**config.mk**
```make
export PLATFORM = ihp-sg13g2
export DESIGN_NAME = wb_drain_buffer
export DESIGN_NICKNAME = d
export VERILOG_FILES = /design/src/rtl/lc3b_types.sv /design/src/rtl/wb_drain_buffer_line_array.sv /design/src/rtl/wb_drain_buffer.sv
export SDC_FILE = /design/constraint.sdc
export NUM_CORES = 1
export LEC_CHECK = 0
export BUFFER_PORTS_ARGS = -buffer_cell sg13g2_buf_4
export CAP_MARGIN = 30
export CORE_UTILIZATION = 45
export DETAILED_ROUTE_END_ITERATION = 16
export GPL_ROUTABILITY_DRIVEN = 0
export PLACE_DENSITY = 0.7
export SYNTH_ARGS = -nofsm -noshare
export SYNTH_HDL_FRONTEND = slang
export SYNTH_SLANG_ARGS = --single-unit
```
**constraint.sdc**
```tcl
create_clock -name clk -period 1.07 [get_ports clk]
set_input_delay 0.107 -clock clk [delete_from_list [all_inputs] [get_ports clk]]
set_output_delay 0.107 -clock clk [all_outputs]
set_load 0.01 [all_outputs]
```
**src/rtl/lc3b_types.sv**
```systemverilog
// Shared LC-3b cache types: 16-bit machine word and 128-bit cache line,
// plus the 16-byte line-alignment helper used by the write-back path.
package lc3b_types;

  typedef logic [15:0]  lc3b_word;
  typedef logic [127:0] lc3b_c_line;

  localparam int LINE_OFFSET_BITS = 4;

  function automatic lc3b_word line_align(input lc3b_word addr);
    return {addr[15:LINE_OFFSET_BITS], {LINE_OFFSET_BITS{1'b0}}};
  endfunction

endpackage

```
**src/rtl/wb_drain_buffer_line_array.sv**
```systemverilog
// wb_line_array: address+data storage for the write-back buffer.
// One indexed write port, two combinational read ports, all tags exposed.
module wb_line_array
  import lc3b_types::*;
#(
  parameter int LINE_W = 128,
  parameter int DEPTH  = 4,
  localparam int IDX_W = $clog2(DEPTH)
) (
  input  logic              clk,
  input  logic              wr_en,
  input  logic [IDX_W-1:0]  wr_idx,
  input  lc3b_word          wr_addr,
  input  logic [LINE_W-1:0] wr_data,
  input  logic [IDX_W-1:0]  rd0_idx,
  output lc3b_word          rd0_addr,
  output logic [LINE_W-1:0] rd0_data,
  input  logic [IDX_W-1:0]  rd1_idx,
  output logic [LINE_W-1:0] rd1_data,
  output lc3b_word          tag_q [DEPTH]
);

  lc3b_word          addr_mem [DEPTH];
  logic [LINE_W-1:0] data_mem [DEPTH];

  // NOTE: storage is deliberately not reset; validity lives in the pointers/count.
  always_ff @(posedge clk) begin
    if (wr_en) begin
      addr_mem[wr_idx] <= wr_addr;
      data_mem[wr_idx] <= wr_data;
    end
  end

  assign rd0_addr = addr_mem[rd0_idx];
  assign rd0_data = data_mem[rd0_idx];
  assign rd1_data = data_mem[rd1_idx];
  assign tag_q    = addr_mem;

endmodule

```
**src/rtl/wb_drain_buffer.sv**
```systemverilog
// Write-back drain buffer: 4-entry FIFO of evicted dirty lines drained to pmem.
// Optional store-to-load forwarding port enabled by macro WB_FORWARD_EN.
module wb_drain_buffer
  import lc3b_types::*;
#(
  parameter int LINE_W = $bits(lc3b_c_line),
  parameter int DEPTH  = 4
) (
  input  logic              clk,
  input  logic              rst_n,
  input  logic              wb_push,
  input  lc3b_word          wb_addr,
  input  logic [LINE_W-1:0] wb_data,
  output logic              wb_full,
  output logic              wb_empty,
  output logic              wb_overflow,
  output logic              pmem_write,
  output lc3b_word          pmem_address,
  output logic [LINE_W-1:0] pmem_wdata,
  input  logic              pmem_resp,
  input  lc3b_word          lookup_addr,
  output logic              lookup_hit,
  output logic [LINE_W-1:0] lookup_data
);

  typedef enum logic {IDLE, WRITE} state_t;

  state_t            state, state_next;
  logic [1:0]        head, tail;
  logic [2:0]        count;
  logic              push_ok, pop;
  logic [1:0]        fwd_idx;
  lc3b_word          head_addr;
  logic [LINE_W-1:0] head_data, fwd_data;
  lc3b_word          tags [DEPTH];

  assign wb_full  = (count == 3'd4);
  assign wb_empty = (count == 3'd0);
  assign push_ok  = wb_push && !wb_full;
  assign pop      = (state == WRITE) && pmem_resp;

  always_ff @(posedge clk or negedge rst_n) begin
    if (!rst_n) begin
      state       <= IDLE;
      head        <= 2'd0;
      tail        <= 2'd0;
      count       <= 3'd0;
      wb_overflow <= 1'b0;
    end else begin
      state <= state_next;
      if (push_ok) tail <= tail + 2'd1;
      if (pop)     head <= head + 2'd1;
      case ({push_ok, pop})
        2'b10:   count <= count + 3'd1;
        2'b01:   count <= count - 3'd1;
        default: count <= count;
      endcase
      if (wb_push && wb_full) wb_overflow <= 1'b1;
    end
  end

  // NOTE: next-state defaults to holding so no path through this block infers a latch.
  always_comb begin
    state_next = state;
    case (state)
      IDLE:    if (count != 3'd0) state_next = WRITE;
      WRITE:   if (pmem_resp)     state_next = IDLE;
      default: state_next = IDLE;
    endcase
  end

  // Head stays put for the whole WRITE, so address/data are stable until the pop.
  assign pmem_write   = (state == WRITE);
  assign pmem_address = line_align(head_addr);
  assign pmem_wdata   = head_data;

  wb_line_array #(.LINE_W(LINE_W), .DEPTH(DEPTH)) u_line_array (
    .clk      (clk),
    .wr_en    (push_ok),
    .wr_idx   (tail),
    .wr_addr  (wb_addr),
    .wr_data  (wb_data),
    .rd0_idx  (head),
    .rd0_addr (head_addr),
    .rd0_data (head_data),
    .rd1_idx  (fwd_idx),
    .rd1_data (fwd_data),
    .tag_q    (tags)
  );

  logic unused_head;
  assign unused_head = ^head_addr[3:0];

`ifdef WB_FORWARD_EN
  // Scan oldest to newest so the youngest matching entry overrides earlier ones.
  always_comb begin
    lookup_hit = 1'b0;
    fwd_idx    = head;
    for (int k = 0; k < DEPTH; k++) begin
      if ((3'(k) < count) && (tags[head + 2'(k)][15:4] == lookup_addr[15:4])) begin
        lookup_hit = 1'b1;
        fwd_idx    = head + 2'(k);
      end
    end
  end

  assign lookup_data = lookup_hit ? fwd_data : '0;

  logic unused_fwd;
  assign unused_fwd = ^{lookup_addr[3:0], tags[0][3:0], tags[1][3:0],
                        tags[2][3:0], tags[3][3:0]};
`else
  assign fwd_idx     = head;
  assign lookup_hit  = 1'b0;
  assign lookup_data = '0;

  logic unused_fwd;
  assign unused_fwd = ^{lookup_addr, fwd_data, tags[0], tags[1], tags[2], tags[3]};
`endif

endmodule

```
## Word-level counts from Yosys, hierarchy flattened

Memories as Yosys holds them, arrays and structs flattened.
Cells that the tools add are included.

- Memories kept: 1
- Register bits: 73
- Word-level logic and storage cells: 43
- RAM bits: 512
- Input bits: 164

Memory list:

| name | words | width | rd ports | clocked after memory_dff | wr ports | RTL line | text |
|---|---|---|---|---|---|---|---|
| u_line_array.data_mem | 4 | 128 | 1 | 0 | 1 | wb_drain_buffer_line_array.sv:24 | `logic [LINE_W-1:0] data_mem [DEPTH];` |

- Muxes and demuxes: 12
- $add $sub $neg: 4
- Order comparisons: 3
- Equality and inequality tests: 3
- Bitwise logic cells: 3
- Reduce and logical (&&, ||, !) cells: 8

Operators by type and width:

| operator | count |
|---|---|
| bitwise mux 64 bit | 1 |
| two-way mux 16 bit | 3 |
| binary-select mux 16 bit (select 2 bit) | 1 |
| demux 16 bit (select 2 bit) | 1 |
| >= comparator 3 bit (second input constant) | 2 |
| NOT 2 -> 3 bit | 2 |
| case mux 3 bit (2 select lines) | 1 |
| adder 2 x 1 -> 2 bit (second input constant) | 2 |
| logical AND 1 bit | 4 |
| two-way mux 1 bit | 4 |
| adder 3 x 1 -> 3 bit (second input constant) | 1 |
| == test 3 bit (second input constant) | 1 |
| zero test 3 bit | 1 |
| less-than comparator 3 x 1 -> 1 bit (second input constant) | 1 |
| nonzero test 3 bit | 1 |
| subtractor 3 x 1 -> 3 bit (second input constant) | 1 |
| == test 2 x 1 -> 1 bit (second input constant) | 1 |
| == test 2 bit (second input constant) | 1 |
| case mux 1 bit (2 select lines) | 1 |
| nonzero test 2 bit | 1 |
| zero test 1 bit | 1 |
| NOT 1 bit | 1 |

## Longest topological paths before layout

Gate-level depths: netlist (run 1).

- Depth after elaboration: 6
- Mapped depth: 9
- Depth with buffers taken out: 4

## By module

From an unflattened synthesis (run 1), not the netlist that was laid out.

- Cells, all modules: 1742
- Area total of the unflattened synthesis: 53450.4 um^2

Modules (own cells, without submodules):

| module | area each (um^2) | times used | cells each | seq. area each (um^2) |
|---|---|---|---|---|
| wb_line_array | 51656.0 | 1 | 1562 | 28217.5 |
| wb_drain_buffer | 1794.4 | 1 | 180 | 440.9 |

## Least setup slack after synthesis (run 1)

No wires, ideal clock.

- Path type: register to register
- From: register count[0]
- To: memory u_line_array.data_mem[1][122]
- Required time: 0.953 ns
- Data arrival time: 1.044 ns
- Period minus slack after synthesis: 1.161 ns
- Stages on the path, launching flop included: 10
- Slack: -0.091 ns
- Cell sequence: dfrbpq_1 > buf_8 > or2_1 > buf_2 > o21ai_1 > nor3_2 > buf_8 > buf_16 > buf_8 > mux2_1

- Longest elaborated chain between the ends: 5

Ends and longest elaborated chain:

| element | RTL line | text |
|---|---|---|
| from (decl) | wb_drain_buffer.sv:30 | `logic [2:0] count;` |
| from (signal assigned) | wb_drain_buffer.sv:54 | `2'b10: count <= count + 3'd1;` |
| from (signal assigned) | wb_drain_buffer.sv:55 | `2'b01: count <= count - 3'd1;` |
| from (signal assigned) | wb_drain_buffer.sv:56 | `default: count <= count;` |
| == test 3 bit | wb_drain_buffer.sv:37 | `assign wb_full = (count == 3'd4);` |
| zero test 1 bit | wb_drain_buffer.sv:39 | `assign push_ok = wb_push && !wb_full;` |
| logical AND 1 bit | wb_drain_buffer.sv:39 |  |
| two-way mux 1 bit | wb_drain_buffer_line_array.sv:28 | `if (wr_en) begin` |
| two-way mux 1 bit (not written as such) | wb_drain_buffer_line_array.sv:30 | `data_mem[wr_idx] <= wr_data;` |
| to (decl) | wb_drain_buffer_line_array.sv:24 |  |

Every way passes these cells.

## Worst setup path after layout (run 1)

- From: register head[0], in the netlist fwd_idx[0]
- To: output port pmem_wdata[67]

- Longest elaborated chain between the ends: 1

Ends and longest elaborated chain:

| element | RTL line | text |
|---|---|---|
| from (decl) | wb_drain_buffer.sv:29 | `logic [1:0] head, tail;` |
| from (signal assigned) | wb_drain_buffer.sv:52 | `if (pop) head <= head + 2'd1;` |
| memory read (4 x 128 bit) | -- |  |
| to (decl) | wb_drain_buffer.sv:19 | `output logic [LINE_W-1:0] pmem_wdata,` |

Every way passes these cells.

==> results of run 1 <==
[logic make-up after synthesis]
logic type | after synthesis | share of synthesized area (%)
simple gates | 24 | 0.494
other cells | 2 | 0.0314
xor+xnor | 5 | 0.157
mux | 701 | 33.5
buf+inv | 241 | 5.47
flops | 569 | 60.2
compound gates | 6 | 0.137
[final cells by class]
class	count	area, µm²
clock buffer	98	4450
inverter	4	21.8
timing repair buffer	739	15300
tie	693	5030
clock inverter	1	5.44
multi-input combinational	736	15900
fill	4012	33100
sequential	569	27900
[synth_stat cells (4+ instances only)]
library cell	n	area share (%)
mux4_1	140	12
buf_4	35	1.1
nand3_1	7	0.14
buf_16	8	0.78
buf_8	11	0.56
dfrbpq_1	569	60
buf_1	154	2.4
inv_1	4	0.047
buf_2	29	0.57
nor3_1	4	0.078
xnor2_1	5	0.16
mux2_1	561	22
[power groups by stage]
stage / sequential, µW / combinational [µW] / clock (µW)
2_1_floorplan: 46000 / 20300 / 0
3_3_place_gp: 47100 / 33100 / 0
3_5_place_dp: 47600 / 33300 / 0
4_1_cts: 47400 / 34800 / 20000
5_1_grt: 48200 / 42200 / 20800
6_report: 47400 / 39900 / 19800
[timing repair]
| item | in CTS | in global routing |
|---|---|---|
| pin swaps | 4 | 8 |
| endpoints found under the setup margin | 691 | 703 |
| endpoints found under the hold margin | 564 | 0 |
| hold buffers | 143 | 0 |
| gates resized for setup | 54 | 259 |
| setup buffers | 13 | 99 |
| gates cloned | 0 | 0 |
[tightest hold or removal path, stage by stage]
cell and delay [ns]:
buf_4 0.09, inv_1 0.06, buf_1 0.08, nand2_1 0.04, nand3_1 0.07
[metrics by stage]
step                      hold slack, ns  std cells
after detailed placement           0.270       2494
after floorplan                    0.184       2239
after global routing               0.104       2840
after CTS                         0.0663       2749
after global placement             0.274       2493
final                              0.145       2840
[routing by layer]
| layer | vias up | part of all wire [%] |
|---|---|---|
| Metal3 | 51 | 48 |
| Metal4 | 2 | 0.35 |
| Metal1 | 8094 | - |
| Metal2 | 6862 | 52 |
| Metal5 | - | 0.030 |
[registers in the layout, summed over array words and instances, names as in the netlist]
register / cells
pmem_write: 1
wb_overflow: 1
fwd_idx: 2
u_line_array.data_mem: 512
tail: 2
u_line_array.tag_q: 48
count: 3
[worst paths after layout]
| check | startpoint | end | slack (ns) |
|---|---|---|---|
| worst max-delay path | fwd_idx[0]$_DFFE_PN0P_ | pmem_wdata[67] | -0.27 |
| worst min-delay path | wb_push | count[2]$_DFFE_PN0P_ | 0.14 |
| max in group asynchronous | rst_n | fwd_idx[1]$_DFFE_PN0P_ | 0.39 |
| worst min register to register | wb_overflow$_DFFE_PN0P_ | wb_overflow$_DFFE_PN0P_ | 0.30 |
| worst max register to register | count[0]$_DFFE_PN0P_ | u_line_array.data_mem[0][85]$_DFFE_PP_ | -0.17 |
| min in group asynchronous | rst_n | wb_overflow$_DFFE_PN0P_ | 0.32 |
==> results.md, run 1 <==
- Sum Neg Setup Slack: -83.33 ns
- Worst rel slew slack: 88.1%
- Die area: 127,000 µm²
- # diodes: 0
- WL Metal4: 324 µm
- Seq pwr share: 44.2%
- Top Ports: 441
- CTS clk-pin slew, worst paths: 0.03 ns
- Pre-CTS setup slack: -0.413 ns
- Crit path launch type: flip-flop
- Top delay family on crit path: buffers and inverters
- Failing checks: fanout limit, setup timing
- CTS Buf Count: 89
- Max H-tree Level: 4
- Area grow syn2layout: 48.1%
- Hold path depth: 5
- Final WS setup: -0.273 ns
- WP buf/inv: 4
- FP Rows: 84
- LEAKAGE: 2.87 µW
- Share of post-route cells with drive strength above 1: 22.1%
- Worst-case vdd ir drop: 20.7 mV
- Tot Pwr: 107,000 µW
- Chip width: 356 µm
- Combinational share of power: 37.3%
- First-pass GRT wire length: 134,000 µm
- Pins Over Slew Limit: 0
- Final setup viols: 697
- Clock sink count: 569
- Crit path cell chain: buf_16 -> buf_16 -> buf_8 -> mux4_1 -> buf_8
- Commonest non-fill, non-tap cell in the layout: dfrbpq_1
- Commonest non-fill, non-tap cells in the layout: dfrbpq_1 (564), mux2_1 (561), tiehi (560), buf_4 (283), buf_16 (236)
- Main synth FF type: dfrbpq_1
- Synth warnings: 1
- Taps Inserted: 0
- Drt drc: 0
- Metal3 usage: 16.5%
- Arr. time, crit path: 1.24 ns
- Insertion delay to the later sink of the worst-skew pair: 0.34 ns
- Post-route ant nets: 0
- Design area: 68,600 µm²
- Status: finished, violations left
- Synthesized cell area: 46,300 µm²
- Stages on worst setup path: 5
- Core Region: 102,000 µm²
- Initial antenna violation count: 0
- Metal3 WL post-DR: 44,100 µm
- Psw: 23,300 µW
- Synth unique cells: 25
- Total number of vias: 15,000
- Metal2 WL: 47,500 µm
- Seq/Total Area, Yosys: 60.2%
- Root buffer cell: buf_16
- Metal4 Resource Use GR: 0%
- Post-layout util: 67.5%
- Starting Density: 45.5%
- Crit Path Class: flip-flop to output pin
- TritonCTS clock tree: done
- Max Root-Sink Buffers: 3
- Switching share of power: 21.7%
- Final setup skew: 0.00876 ns
- Tmin final: 1.34 ns
- Crit path max fanout: 8
- Critical Path RT: 0.96 ns
- Largest net degree at the start of global routing: 17
- Post-Syn Instances: 1,548
- CP max stage cell: mux4_1
- Global Route Metal2 Usage: 20.4%
- Nets: 2,996
- Routed wire length: 92,000 µm
- Seq cells post-synth: 569
- PortBufs: 287
- Vias per cell: 5.28
- Vias in the first global route: 17,100
- Pwr dens: 1560 nW/µm²
- Crit. End Element: output pin
- Worst Reg-to-Reg Cells: 7
- Max-Cap Viols: 0
- Dpl hpwl: 67,400 µm
- Pre-Repair DR Iteration Count: 6
- Max stage delay on crit path: 0.29 ns
- Fmax achieved: 745 MHz
- Final period utilization: 126%
- Busiest layer in global routing: Metal2
- Clock network power share: 18.5%
- Pins over their fanout limit: 1
- Worst-margin pin slew: 0.299 ns
- Post-synthesis average cell area: 29.9 µm²
- Class of the worst hold path: input port to flip-flop
- Die height: 356 µm
- Dpl cell area: 56,800 µm²
- GRT overflow: 0
- Wire length per cell: 32.4 µm
- Internal power: 83,900 µW
- DRT iter0 DRCs: 473
- RSZ-0062 raised after global routing: true
- Final Hold Fails: 0
- Global Route Usage Sum: 9.14%
No activity file was read; power rests on OpenSTA's default activity.
==> run 2: changes to the inputs <==
--- a/config.mk
+++ b/config.mk
@@ -11,6 +11,7 @@
 export DETAILED_ROUTE_END_ITERATION = 16
 export GPL_ROUTABILITY_DRIVEN = 0
 export PLACE_DENSITY = 0.7
+export SKIP_CTS_REPAIR_TIMING = 1
 export SYNTH_ARGS = -nofsm -noshare
 export SYNTH_HDL_FRONTEND = slang
 export SYNTH_SLANG_ARGS = --single-unit
==> run 2 against run 1 <==
Against the previous run:
- the run still ends with fanout limit, setup timing unresolved
- clock skew shrank 0.0011 ns
- via count shrank 0.76%
- count of clock-buffer cells in the layout is the same
- flip-flop and latch count is the same
- combinational power shrank 5%
- sequential power is essentially flat
- critical path type unchanged
- largest power group unchanged
==> results.md, run 2 (synthesis results as in run 1) <==
- Status: finished, violations left
- Failing checks: fanout limit, setup timing
- Hold worst-path end: count[2]$_DFFE_PN0P_
- Max Root-Sink Buffers: 3
- Pwr dens: 1570 nW/µm²
- Global Route Usage Sum: 8.92%
- Total number of vias: 14,900
- Reg2reg end: u_line_array.data_mem[0][85]$_DFFE_PP_
- Final Hold Fails: 0
- Seq pwr share: 45.0%
- CTS clk-pin slew, worst paths: 0.03 ns
- FP Rows: 84
- Largest Register: u_line_array.data_mem
- Critical Path RT: 0.96 ns
- Internal power: 82,400 µW
- Post-route ant nets: 0
- PortBufs: 287
- Crit Path Class: flip-flop to output pin
- Tot Pwr: 105,000 µW
- Wire length per cell: 32.1 µm
- Clock sink count: 569
- Taps Inserted: 0
- CTS Buf Count: 89
- Clock network power share: 18.8%
- Die area: 127,000 µm²
- Crit path max fanout: 8
- Pre-Repair DR Iteration Count: 4
- Core Region: 102,000 µm²
- Final setup viols: 693
- Psw: 22,900 µW
- First-pass GRT wire length: 130,000 µm
- Pre-CTS setup slack: -0.413 ns
- Commonest non-fill, non-tap cells in the layout: dfrbpq_1 (564), mux2_1 (561), tiehi (560), buf_4 (304), buf_16 (201)
- Insertion delay to the later sink of the worst-skew pair: 0.34 ns
- Arr. time, crit path: 1.23 ns
- Area grow syn2layout: 45.1%
- Vias in the first global route: 16,400
- Number of flip-flops in the largest register: 512
- LEAKAGE: 2.90 µW
- Hold path depth: 5
- Fmax achieved: 746 MHz
- Hold Path Origin: wb_push
- Switching share of power: 21.7%
- TritonCTS clock tree: done
- Design area: 67,200 µm²
- FF-to-FF Start: count[1]$_DFFE_PN0P_
- Pins over their fanout limit: 1
- Final period utilization: 125%
- GRT overflow: 0
- Top Ports: 441
- RSZ-0062 raised after global routing: true
- Initial antenna violation count: 0
- Vias per cell: 5.27
- Dpl hpwl: 67,400 µm
- DRT iter0 DRCs: 412
- Nets: 2,980
- Commonest non-fill, non-tap cell in the layout: dfrbpq_1
- Dpl cell area: 56,800 µm²
- Worst Reg-to-Reg Cells: 7
- Final WS setup: -0.271 ns
- Root buffer cell: buf_16
- Combinational share of power: 36.2%
- Fill count: 4,154
- Routed wire length: 90,700 µm
- Starting Density: 45.5%
- Hold WS: 0.122 ns
- Crit path launch type: flip-flop
- Class of the worst hold path: input port to flip-flop
- Max H-tree Level: 4
- Max-Cap Viols: 0
- Largest net degree at the start of global routing: 17
- Crit. End Element: output pin
- Worst R2R Setup Slack: -0.19 ns
- Drt drc: 0
- Tmin final: 1.34 ns
- Worst rel slew slack: 87.3%
- Final setup skew: 0.00767 ns
- Die height: 356 µm
- Chip width: 356 µm
- Pins Over Slew Limit: 0
- # diodes: 0
- Share of post-route cells with drive strength above 1: 21.9%
- Worst-margin pin slew: 0.317 ns
- Worst-case vdd ir drop: 18.6 mV
run 2: worst max-delay path by stage:
stage               slack, ns                                      end                   start
floorplan               -0.08  u_line_array.data_mem[1][100]$_DFFE_PP_    count[0]$_DFFE_PN0P_
global placement        -0.28   u_line_array.data_mem[2][50]$_DFFE_PP_    count[2]$_DFFE_PN0P_
detailed placement      -0.41   u_line_array.data_mem[0][46]$_DFFE_PP_    count[0]$_DFFE_PN0P_
CTS                     -0.41                            pmem_wdata[9]  fwd_idx[0]$_DFFE_PN0P_
global route            -0.38                           pmem_wdata[63]  fwd_idx[0]$_DFFE_PN0P_
finish                  -0.27                           pmem_wdata[25]  fwd_idx[0]$_DFFE_PN0P_
run 2: layout make-up:
cell class / instances / area [µm²] / area share [%]
Clock buffer: 98 / 4450 / 6.62
Clock inverter: 1 / 5.44 / 0.00810
Inverter: 4 / 21.8 / 0.0324
Multi-Input combinational cell: 736 / 15900 / 23.7
Sequential cell: 569 / 27900 / 41.5
Tie cell: 693 / 5030 / 7.49
Timing Repair Buffer: 723 / 13900 / 20.7
run 2: per-layer routing:
metal	routed length [µm]	part of all wire, %	GRT usage, %	vias up
Metal5	36	0.040	0	-
Metal4	210	0.23	0	6
Metal2	46400	51	19.4	6783
Metal3	44000	49	16.4	52
Metal1	-	-	-	8054
run 2: power groups by stage:
stage / clock [µW] / sequential [µW] / combinational [µW]
after floorplan: 0 / 46000 / 20300
after global placement: 0 / 47100 / 33100
after detailed placement: 0 / 47600 / 33300
after CTS: 20000 / 47400 / 33700
after global routing: 20800 / 48200 / 40400
final: 19800 / 47400 / 38100
run 2: through the flow:
stage	TNS (ns)	instances	utilization [%]
floorplan	-16.51	2239	-
global placement	-72.67	2493	55.9
detailed placement	-82.34	2494	55.9
CTS	-130.30	2593	60.3
global route	-136.51	2824	66.1
finish	-87.00	2824	66.1
run 2: worst max-delay path, stage by stage (launching register included):
cell and delay, ns:
dfrbpq_2 0.23, buf_16 0.12, buf_16 0.09, buf_8 0.07, mux4_1 0.28, buf_8 0.11
==> run 3: changes to the inputs <==
--- a/config.mk
+++ b/config.mk
@@ -10,7 +10,7 @@
 export CORE_UTILIZATION = 45
 export DETAILED_ROUTE_END_ITERATION = 16
 export GPL_ROUTABILITY_DRIVEN = 0
-export PLACE_DENSITY = 0.7
+export PLACE_DENSITY = 0.68
 export SKIP_CTS_REPAIR_TIMING = 1
 export SYNTH_ARGS = -nofsm -noshare
 export SYNTH_HDL_FRONTEND = slang
==> constraint.sdc (replaced) <==
create_clock -name clk -period 1.64 [get_ports clk]
set_input_delay 0.164 -clock clk [delete_from_list [all_inputs] [get_ports clk]]
set_output_delay 0.164 -clock clk [all_outputs]
set_load 0.01 [all_outputs]
==> run 3 against run 2 <==
Against the previous run:
- clock power decreased by 35%
- via count decreased by 4.4%
- highest routed layer is now Metal4
- worst hold slack got worse by 0.083 ns
- final cell count decreased by 4.7%
- non-clock buffer count decreased by 134
- wire length decreased by 5.0%
- first-iteration DRC count increased by 5.8%
- critical path depth unchanged
- die area unchanged
- the run ends with fanout limit unresolved
- largest power group unchanged
- total power decreased by 39%
- utilization decreased by 5.8 points
==> results.md, run 3 (synthesis results as in run 1) <==
- Status: finished, violations left
- Failing checks: fanout limit
- Commonest non-fill, non-tap cells in the layout: dfrbpq_1 (569), mux2_1 (561), tiehi (560), buf_4 (302), mux4_1 (140)
- Final setup viols: 0
- Worst rel slew slack: 87.9%
- Fmax achieved: 641 MHz
- CP max stage cell: mux4_1
- Worst-margin pin slew: 0.302 ns
- Taps Inserted: 0
- Starting Density: 45.5%
- Class of the worst hold path: input port to flip-flop
- WP buf/inv: 4
- Wire length per cell: 32.0 µm
- Dpl hpwl: 65,800 µm
- Nets: 2,846
- Pins Over Slew Limit: 0
- Crit path launch type: flip-flop
- Die area: 127,000 µm²
- Metal3 WL post-DR: 43,000 µm
- Commonest non-fill, non-tap cell in the layout: dfrbpq_1
- Largest net degree at the start of global routing: 17
- Routed wire length: 86,100 µm
- DRT iter0 DRCs: 436
- Die height: 356 µm
- Final WS setup: 0.0797 ns
- Post-route ant nets: 0
- Vias per cell: 5.29
- RSZ-0062 raised after global routing: true
- Global Route Usage Sum: 8.66%
- LEAKAGE: 3.08 µW
- Pre-CTS setup slack: 0.192 ns
- Area of the multi-input gates: 15,900 µm²
- Crit Path Class: flip-flop to output pin
- Max stage delay on crit path: 0.32 ns
- Drt drc: 0
- Core Region: 102,000 µm²
- Final setup skew: 0.00830 ns
- Vias in the first global route: 16,000
- Fill count: 4,662
- Area grow syn2layout: 32.5%
- # diodes: 0
- Clock sink count: 569
- First-pass GRT wire length: 125,000 µm
- Arr. time, crit path: 1.40 ns
- Critical Path RT: 1.48 ns
- Crit path max fanout: 7
- CP most frequent cell: buf_2
- GRT overflow: 0
- Root buffer cell: buf_16
- Crit. End Element: output pin
- Max H-tree Level: 4
- Number of flip-flops in the largest register: 512
- Total number of vias: 14,200
- Crit path cell chain: buf_8 -> buf_2 -> buf_2 -> mux4_1 -> buf_4
- Initial antenna violation count: 0
- Top Ports: 441
- Chip width: 356 µm
- Sequential cell area: 27,900 µm²
- Tmin final: 1.56 ns
- Top delay family on crit path: buffers and inverters
- Pwr dens: 1040 nW/µm²
- Pre-Repair DR Iteration Count: 4
- Max-Cap Viols: 0
- Insertion delay to the later sink of the worst-skew pair: 0.33 ns
- Final period utilization: 95.1%
- Worst-case vdd ir drop: 11.3 mV
- WL Metal4: 271 µm
- Pins over their fanout limit: 1
- Sum Neg Setup Slack: 0 ns
- Share of post-route cells with drive strength above 1: 18.1%
- Max Root-Sink Buffers: 3
- TritonCTS clock tree: done
- FP Rows: 84
- Largest Register: u_line_array.data_mem
- Final Hold Fails: 0
- CTS Buf Count: 89
- CTS clk-pin slew, worst paths: 0.03 ns
- PortBufs: 287
- Metal2 WL: 42,900 µm
run 3: worst register-to-register path, stage by stage, from the launching register on:
cell and delay, ns:
dfrbpq_1 0.24, or2_1 0.14, o21ai_1 0.13, nor3_2 0.13
buf_8 0.13, buf_2 0.15, buf_1 0.19, mux2_1 0.20
run 3: final cells by class:
cell class | count | area share (%)
sequential | 569 | 45.4
multi-input combinational | 736 | 25.9
timing repair buffer | 589 | 13.2
tie | 693 | 8.20
clock buffer | 98 | 7.25
inverter | 4 | 0.0355
clock inverter | 1 | 0.00887
run 3: stage by stage:
stage               util (%)  cells  instance area [µm²]  total power, µW  hold slack, ns
floorplan                  -   2239                51300            43100           0.241
global placement        53.7   2459                54600            50600           0.278
detailed placement      53.7   2459                54600            51100           0.284
CTS                     58.1   2558                59100            64100         -0.0642
global route            60.3   2690                61300            66500         0.00110
finish                  60.3   2690                61300            63900          0.0395
run 3: layer usage:
layer	global-route usage (%)	part of all wire [%]	vias to the layer above
Metal5	0	0	-
Metal4	0	0.31	0
Metal1	-	-	7768
Metal3	16.0	50	47
Metal2	18.8	50	6426
run 3: path summary, 6_finish.rpt:
path,to,depth (start not counted),slack (ns),startpoint
setup / recovery,pmem_wdata[103],5,0.08,fwd_idx[0]$_DFFE_PN0P_
hold / removal,u_line_array.data_mem[3][86]$_DFFE_PP_,2,0.04,wb_data[86]
setup reg to reg,u_line_array.data_mem[0][89]$_DFFE_PP_,7,0.21,count[0]$_DFFE_PN0P_
hold reg to reg,wb_overflow$_DFFE_PN0P_,1,0.28,wb_overflow$_DFFE_PN0P_
max in group asynchronous,count[2]$_DFFE_PN0P_,3,0.93,rst_n
min in group asynchronous,wb_overflow$_DFFE_PN0P_,2,0.37,rst_n
run 3: power breakdown:
group / internal, µW / switching, µW / total [µW]
Clock: 8670 / 4220 / 12900
Sequential: 28400 / 2380 / 30800
Combinational: 12800 / 7390 / 20200
Total: 49900 / 14000 / 63900
